===== src/rtl/demux_pkg.sv =====
// ---------------------------------------------------------------------------
// demux_pkg
// Shared definitions for the 1-to-4 result router: channel count, select
// type and small helpers for decoding a select code and locating a
// channel's slice inside a packed multi-channel bus.
// Optional feature macro used by the router top: DEMUX_STATS_EN.
// ---------------------------------------------------------------------------
package demux_pkg;

   localparam int CH_NUM = 4;
   localparam int SEL_W  = 2;

   typedef logic [SEL_W-1:0]  sel_t;
   typedef logic [CH_NUM-1:0] ch_mask_t;

   // Turn a select code into a one-hot channel mask.
   function automatic ch_mask_t sel_to_onehot(input sel_t sel);
      ch_mask_t mask;
      mask      = '0;
      mask[sel] = 1'b1;
      return mask;
   endfunction

   // Bit position of the least significant bit of channel ch in a bus
   // built from CH_NUM slices of w bits each.
   function automatic int chan_lsb(input int ch, input int w);
      return ch * w;
   endfunction

endpackage


===== src/rtl/demux_chan_reg.sv =====
// ---------------------------------------------------------------------------
// demux_chan_reg
// One-entry holding register for a single output channel of the router.
// A word is loaded on push and stays visible until the consumer pops it.
// Push and pop in the same cycle replace the word without a bubble.
//
// Ports
//   clk      in   1   clock, all state on posedge
//   rst      in   1   synchronous active-high reset, empties the register
//   push_i   in   1   load data_i this cycle (caller only pushes when ready_o)
//   pop_i    in   1   consumer ready; removes the held word if valid
//   data_i   in   W   word to load
//   valid_o  out  1   register holds a word
//   ready_o  out  1   register can take a word this cycle
//   data_o   out  W   held word (keeps last value while empty)
// ---------------------------------------------------------------------------
module demux_chan_reg #(
   parameter int W = 16
) (
   input  logic         clk,
   input  logic         rst,
   input  logic         push_i,
   input  logic         pop_i,
   input  logic [W-1:0] data_i,
   output logic         valid_o,
   output logic         ready_o,
   output logic [W-1:0] data_o
);

   logic         valid_q, valid_d;
   logic [W-1:0] data_q,  data_d;

   // Next-state for the holding register. A pop empties the slot, and a
   // push in the same cycle refills it, so push is applied after pop.
   // Data is only written on push, which keeps a drained word visible and
   // keeps don't-care input data out of the register.
   always_comb begin
      valid_d = valid_q;
      data_d  = data_q;
      if (valid_q && pop_i) begin
         valid_d = 1'b0;
      end
      if (push_i) begin
         valid_d = 1'b1;
         data_d  = data_i;
      end
   end

   // State register with synchronous reset.
   always_ff @(posedge clk) begin
      if (rst) begin
         valid_q <= 1'b0;
         data_q  <= '0;
      end else begin
         valid_q <= valid_d;
         data_q  <= data_d;
      end
   end

   // The slot can take a word when it is empty or when its current word
   // is leaving this same cycle.
   assign ready_o = !valid_q || pop_i;
   assign valid_o = valid_q;
   assign data_o  = data_q;

endmodule


===== src/rtl/demux1to4_router.sv =====
// ---------------------------------------------------------------------------
// demux1to4_router
// Receiving end of the 4:1 arithmetic result mux. One W-bit result stream,
// tagged with a 2-bit select, is routed into one of four one-entry output
// channels with valid/ready handshakes. A stalled channel only blocks words
// addressed to itself.
//
// Optional feature macro: DEMUX_STATS_EN
//   defined   -> per-channel saturating accepted-word counters on xfer_cnt
//   undefined -> no counters, no xfer_cnt port, identical routing
//
// Ports
//   clk         in   1        clock, all logic on posedge
//   rst         in   1        synchronous active-high reset
//   enable_low  in   1        active-low enable, 1 blocks new input words
//   in_valid    in   1        input word valid
//   in_ready    out  1        input accepted when in_valid && in_ready
//   in_sel      in   2        destination channel 0..3
//   in_data     in   W        result word
//   out_valid   out  4        per-channel holding register full
//   out_ready   in   4        per-channel consumer ready
//   out_data    out  4*W      channel k at [k*W +: W]
//   xfer_cnt    out  4*CNT_W  channel k count at [k*CNT_W +: CNT_W]
//                             (DEMUX_STATS_EN only)
// ---------------------------------------------------------------------------
module demux1to4_router
   import demux_pkg::*;
#(
   parameter int W = 16
`ifdef DEMUX_STATS_EN
   , parameter int CNT_W = 8
`endif
) (
   input  logic                clk,
   input  logic                rst,
   input  logic                enable_low,
   input  logic                in_valid,
   output logic                in_ready,
   input  logic [1:0]          in_sel,
   input  logic [W-1:0]        in_data,
   output logic [CH_NUM-1:0]   out_valid,
   input  logic [CH_NUM-1:0]   out_ready,
   output logic [CH_NUM*W-1:0] out_data
`ifdef DEMUX_STATS_EN
   , output logic [CH_NUM*CNT_W-1:0] xfer_cnt
`endif
);

   ch_mask_t selMask;
   ch_mask_t chanReady;
   ch_mask_t pushMask;
   logic     selReady;
   logic     accept;

   // Input side: decode the select and pick that channel's readiness.
   // in_ready never looks at in_valid and reads 0 throughout reset so no
   // handshake can complete in a reset cycle.
   always_comb begin
      selMask  = sel_to_onehot(sel_t'(in_sel));
      selReady = chanReady[in_sel];
      in_ready = !rst && !enable_low && selReady;
      accept   = in_valid && in_ready;
      pushMask = accept ? selMask : '0;
   end

   // One holding register per channel.
   for (genvar k = 0; k < CH_NUM; k++) begin : g_chan
      demux_chan_reg #(
         .W(W)
      ) u_chan (
         .clk     (clk),
         .rst     (rst),
         .push_i  (pushMask[k]),
         .pop_i   (out_ready[k]),
         .data_i  (in_data),
         .valid_o (out_valid[k]),
         .ready_o (chanReady[k]),
         .data_o  (out_data[chan_lsb(k, W) +: W])
      );
   end

`ifdef DEMUX_STATS_EN
   localparam logic [CNT_W-1:0] CNT_MAX = '1;
   localparam logic [CNT_W-1:0] CNT_ONE = {{(CNT_W-1){1'b0}}, 1'b1};

   for (genvar k = 0; k < CH_NUM; k++) begin : g_stats
      logic [CNT_W-1:0] cnt_q, cnt_d;

      // Count accepted words for this channel, holding at the top value
      // instead of wrapping so a long run never reads as a small count.
      always_comb begin
         cnt_d = cnt_q;
         if (pushMask[k] && (cnt_q != CNT_MAX)) begin
            cnt_d = cnt_q + CNT_ONE;
         end
      end

      // Counter register, cleared only by reset.
      always_ff @(posedge clk) begin
         if (rst) begin
            cnt_q <= '0;
         end else begin
            cnt_q <= cnt_d;
         end
      end

      assign xfer_cnt[chan_lsb(k, CNT_W) +: CNT_W] = cnt_q;
   end
`endif

endmodule


===== config.mk =====
export PLATFORM = asap7
export DESIGN_NAME = demux1to4_router
export DESIGN_NICKNAME = d
export VERILOG_FILES = /design/src/rtl/demux_pkg.sv /design/src/rtl/demux_chan_reg.sv /design/src/rtl/demux1to4_router.sv
export SDC_FILE = /design/constraint.sdc
export NUM_CORES = 1
export LEC_CHECK = 0
export BUFFER_PORTS_ARGS = -buffer_cell BUFx2_ASAP7_75t_R
export CELL_PAD_IN_SITES_DETAIL_PLACEMENT = 0
export CELL_PAD_IN_SITES_GLOBAL_PLACEMENT = 1
export CORE_ASPECT_RATIO = 1.75
export CORE_MARGIN = 1
export CORE_UTILIZATION = 36
export CORNER = BC
export DETAILED_ROUTE_END_ITERATION = 6
export PLACE_DENSITY = 0.77
export SLEW_MARGIN = 20
export SYNTH_ARGS = -nofsm -noshare
export SYNTH_HDL_FRONTEND = slang
export SYNTH_SLANG_ARGS = --single-unit

===== constraint.sdc =====
# times in ps, capacitances in fF
create_clock -name clk -period 166 [get_ports clk]
set_clock_uncertainty 5 [all_clocks]
set_input_delay 16.6 -clock clk [delete_from_list [all_inputs] [get_ports clk]]
set_output_delay 16.6 -clock clk [all_outputs]
set_load 1 [all_outputs]

### Word level (Yosys, flattened, before mapping)

Index checks and enable logic that the tools add are counted.

* register bits after elaboration: 68
* output and inout port bits: 69
* word-level logic and storage cells: 45

* $lt $le $gt $ge: 2
* mux-type cells: 13
* reduce and logical (&&, ||, !) cells: 22

Operators with widths (count)
* $mux W1: 10
* $logic_and A1 B1 Y1: 8
* $reduce_bool A2 Y1: 4
* $logic_not A1 Y1: 6
* $logic_or A1 B1 Y1: 4
* $mux W4: 1
* $lt A2 B3 Y1 const B: 1
* $bmux W1 S2: 1
* $demux W1 S2: 1
* $ge A2 B1 Y1 const B: 1

### Depth between registers and ports, before layout

* depth after elaboration: 8
* gate-level depth with buffers: 5

### Modules after synthesis

From an unflattened synthesis, not the netlist that was laid out.

* cell total of the unflattened synthesis: 373
* area total of the unflattened synthesis: 46.292 µm²

Modules (own cells, without submodules)
* demux_chan_reg: times used 4, cells an instance 90, area an instance 11.241 µm², sequential area each 4.957 µm²
* demux1to4_router: times used 1, cells an instance 13, area an instance 1.327 µm², sequential area each 0.000 µm²

### Worst setup path before layout

No wires, ideal clock.

* path type: register to register
* from: register g_chan[2].u_chan.valid_q
* to: register g_chan[2].u_chan.data_q[1]
* library setup time: 15.2 ps
* arrival: 155.9 ps
* required time: 145.8 ps
* path slack: -10.1 ps
* cell stages (with the launch flop): 6
* path buffers: 1
* clock period less this slack: 176.1 ps
* cell sequence: DFFHQNx1 > NOR2x1 > OR5x1 > BUFx2 > NAND2x1 > OA211x2

* word-level cells in the longest chain between the ends: 7

RTL lines
* from (decl): RTL line demux_chan_reg.sv:30 `logic valid_q, valid_d;`
* from (signal assigned): RTL line demux_chan_reg.sv:55 `valid_q <= valid_d;`
* $logic_not A1 Y1: RTL line demux_chan_reg.sv:62 `assign ready_o = !valid_q || pop_i;`
* $logic_or A1 B1 Y1: RTL line demux_chan_reg.sv:62
* $bmux W1 S2: RTL line demux1to4_router.sv:60 `selReady = chanReady[in_sel];`
* $mux W1 (not written as such): RTL line demux1to4_router.sv:60
* $logic_and A1 B1 Y1: RTL line demux1to4_router.sv:61 `in_ready = !rst && !enable_low && selReady;`
* $logic_and A1 B1 Y1: RTL line demux1to4_router.sv:62 `accept = in_valid && in_ready;`
* $mux W4: RTL line demux1to4_router.sv:63 `pushMask = accept ? selMask : '0;`
* to (signal assigned): RTL line demux_chan_reg.sv:56 `data_q <= data_d;`
* to (decl): RTL line demux_chan_reg.sv:31 `logic [W-1:0] data_q, data_d;`

Every way passes these cells. The select of a mux whose other input is x is not followed.
A chain may end at the register's enable or synchronous reset.

### Final worst setup path

* from: register g_chan[2].u_chan.valid_q
* to: output port in_ready

* word-level cells in the longest chain between the ends: 5

RTL lines
* $logic_not A1 Y1: RTL line demux_chan_reg.sv:62
* $logic_or A1 B1 Y1: RTL line demux_chan_reg.sv:62
* $bmux W1 S2: RTL line demux1to4_router.sv:60
* $mux W1 (not written as such): RTL line demux1to4_router.sv:60
* $logic_and A1 B1 Y1: RTL line demux1to4_router.sv:61
* to (decl): RTL line demux1to4_router.sv:38 `output logic in_ready,`

Every way passes these cells. The select of a mux whose other input is x is not followed.

==> run summary <==
status -> complete, but fails checks
failing checks -> negative setup slack
Synth Cell Area -> 41.2 sq um
number of DRC markers in iteration 0 -> 32
vias in the first global route -> 3,206
Final Util -> 51.4%
DR WL/cell -> 1.76 microns
Register Area -> 19.8 sq um
H-tree Lvls -> 3
Worst Setup EP -> in_ready
DP Cell Count -> 510
Ys Warns -> 1
Peak VDD IR -> 5410 uV
placer congestion estimate -> 0.507
# IOs -> 95
RSZ-0062 raised after global routing -> yes
total track usage -> 7.66%
M2 WL -> 340 microns
cell class contributing the biggest share of worst-path delay -> compound AO/OA/AOI/OAI gates
Clock Latency Late Sink -> 47 ps
Power Density -> 22,100 nW/um^2
Crit Path Max Fanout -> 2
flops & latches, synth -> 68
syn_nets -> 341
Max Clock Freq -> 5050 MHz
Slew Viols, Final -> 0
crit-path max cell delay -> 40 ps
final period utilization -> 119%
worst-margin pin slew -> 65.6 ps
total clock sinks -> 68
Final WS setup -> -32.1 ps
crit path capture type -> primary output
M4 routed WL -> 63 microns
Setup crit start kind -> flip-flop
min cycle time layout -> 198 ps
antenna diode count -> 0
Pre-antenna DRT Iters -> 2
buffers and inverters on the worst path -> 2
clock share of power -> 39.2%
Pint -> 987 uW
Initial Util -> 36.4%
M3 Wirelength -> 573 microns
Most common cell on crit path -> BUFx3
Critical Path RT -> 144 ps
Final Hold Fails -> 0
critical path depth -> 5
fin area -> 58.1 sq um
maxcap violations -> 0
core area -> 113 sq um
sw power -> 294 uW
num rows -> 52
clock root cell -> BUFx4
Clock Tree Buf Depth -> 2
post-synthesis sequential area ratio -> 48.2%
Net count, final -> 498
area of the multi-input gates -> 16.7 sq um
synth unique cells -> 18
leak pwr -> 39.6 nW
Mapped Cells -> 315
CTS tree -> done
final hold slack -> 1.23 ps
syn avg cell area -> 0.131 sq um
port bufs -> 94
FF-to-FF setup slack -> -21 ps
Seq pwr share -> 50.2%
worst r2r src -> g_chan[2].u_chan.valid_o$_SDFFE_PP0P_
die area -> 163 sq um
final setup fails -> 17
first-pass GRT wire length -> 1550 microns
TritonCTS Buffers -> 9
DRT antenna net count -> 0
Die W -> 10.1 microns
post-DP HPWL -> 728 microns
critical path type -> reg2out
Final TNS setup -> -255 ps
crit path cell chain -> BUFx3, OR3x1, OA211x2, OA21x2, BUFx3
clk slew on worst S/H paths -> 17 ps
Slowest cell on crit path -> DFFHQNx1
Routed WL -> 1020 microns
largest net degree at the start of global routing -> 36
non-filler instance count after layout -> 581
vias after detailed routing -> 3,281
CP Data Arrival Time -> 176 ps
Worst Setup SP -> g_chan[2].u_chan.valid_o$_SDFFE_PP0P_
Reg2Reg Depth -> 7
DR vias/cell -> 5.65
Logic pwr share -> 10.6%
layout cell share with drive strength beyond 1 -> 58.3%
Synth-to-Final Area Change -> 41.1%
placed instance area -> 51.3 sq um
chip height -> 16.1 microns
Slew HR -> 79.5%
grt total ovfl -> 0
Fillers -> 600
Sw Ratio -> 22.9%
Min-Delay Path Class -> in2reg
Critical R2R Capture -> g_chan[2].u_chan.data_o[7]$_SDFFE_PP0P_
DRC viols -> 0
## through the flow
step,setup WS [ps],power (mW)
after floorplan,-1.89,0.726
final,-32.1,1.28
after global routing,-37.5,1.31
after CTS,-31.1,1.28
after detailed placement,-9.30,0.773
after global placement,-6.88,0.772
## tightest hold or removal path, cell delays in order
cell	delay (ps)
BUFx2	10
BUFx2	15
OA211x2	22
## power by group through the flow
stage | logic, mW | clock network [mW] | registers, mW
6_report | 0.136 | 0.502 | 0.643
5_1_grt | 0.142 | 0.521 | 0.643
4_1_cts | 0.131 | 0.504 | 0.643
3_5_place_dp | 0.108 | 0 | 0.665
3_3_place_gp | 0.107 | 0 | 0.665
2_1_floorplan | 0.0613 | 0 | 0.665
## cell usage after synthesis
master,count,share of area (%)
AND5x1,2,0.57
BUFx4f,1,0.28
OAI21x1,2,0.57
OR5x1,2,0.57
DFFHQNx1,68,48
BUFx2,18,3.2
OA21x2,4,0.99
BUFx3,2,0.43
AO21x1,15,3.2
OR2x2,35,7.4
AND5x2,2,1.4
OR3x1,4,0.85
NAND2x1,17,3.6
OA211x2,49,14
AOI21x1,1,0.28
INVx1,74,7.9
NOR2x1,4,0.85
NOR3x1,15,5.8
## kinds of logic after synthesis
| group | Yosys count | synth area share, % |
|---|---|---|
| buf+inv | 95 | 11.8 |
| simple gates | 81 | 21.1 |
| flops | 68 | 48.2 |
| compound gates | 71 | 18.9 |
## worst min path at each step
stage / from / to / slack, ps / cells past startpoint
6_report: in_data[6] / g_chan[0].u_chan.data_o[6]$_SDFFE_PP0P_ / 1 / 3
5_1_grt: in_data[6] / g_chan[0].u_chan.data_o[6]$_SDFFE_PP0P_ / 0.1 / 3
3_5_place_dp: in_data[4] / g_chan[1].u_chan.data_o[4]$_SDFFE_PP0P_ / 31 / 2
3_3_place_gp: in_data[4] / g_chan[1].u_chan.data_o[4]$_SDFFE_PP0P_ / 31 / 2
4_1_cts: in_data[2] / g_chan[2].u_chan.data_o[2]$_SDFFE_PP0P_ / 0.08 / 3
2_1_floorplan: in_data[0] / g_chan[1].u_chan.data_o[0]$_SDFFE_PP0P_ / 15 / 1
## registers in the layout, indices dropped and copies added, names as in the netlist
name and count:
g_chan.u_chan.valid_o 4, g_chan.u_chan.data_o 64
## area by class of cell
cell class	count	area share (%)
flip-flops and latches	68	34.2
multi-input cells	152	28.8
repair buffers	167	22.9
inverters	74	5.60
well taps	104	5.22
clock buffers	14	3.11
clock inverters	2	0.251
## repair_timing
item / CTS / global route
endpoints found under the hold margin: 51 / 8
setup buffers: 2 / 6
cloned: 0 / 1
resized for setup: 1 / 12
hold buffers: 43 / 4
setup endpoints to repair: 1 / 22
pin swaps: 1 / 5
## per-layer routing
layer	track usage [%]	part of all wire, %
M2	13.7	33
M5	2.89	4.3
M6	0	0
M7	0	0
M3	17.7	56
M4	2.52	6.2
## cell usage in the layout (no fill, tap or decap), drive strengths merged
cell type / synthesis / layout
AO21: 15 / 15
INV: 74 / 76
NOR3: 15 / 15
OAI21: 2 / 2
AND5: 4 / 4
DFFHQN: 68 / 68
NOR2: 4 / 4
OA21: 4 / 4
OR3: 4 / 4
OA211: 49 / 49
NAND2: 17 / 17
AOI21: 1 / 1
OR5: 2 / 2
OR2: 35 / 35
BUF: 21 / 181
No activity file was read; power rests on OpenSTA's default activity.
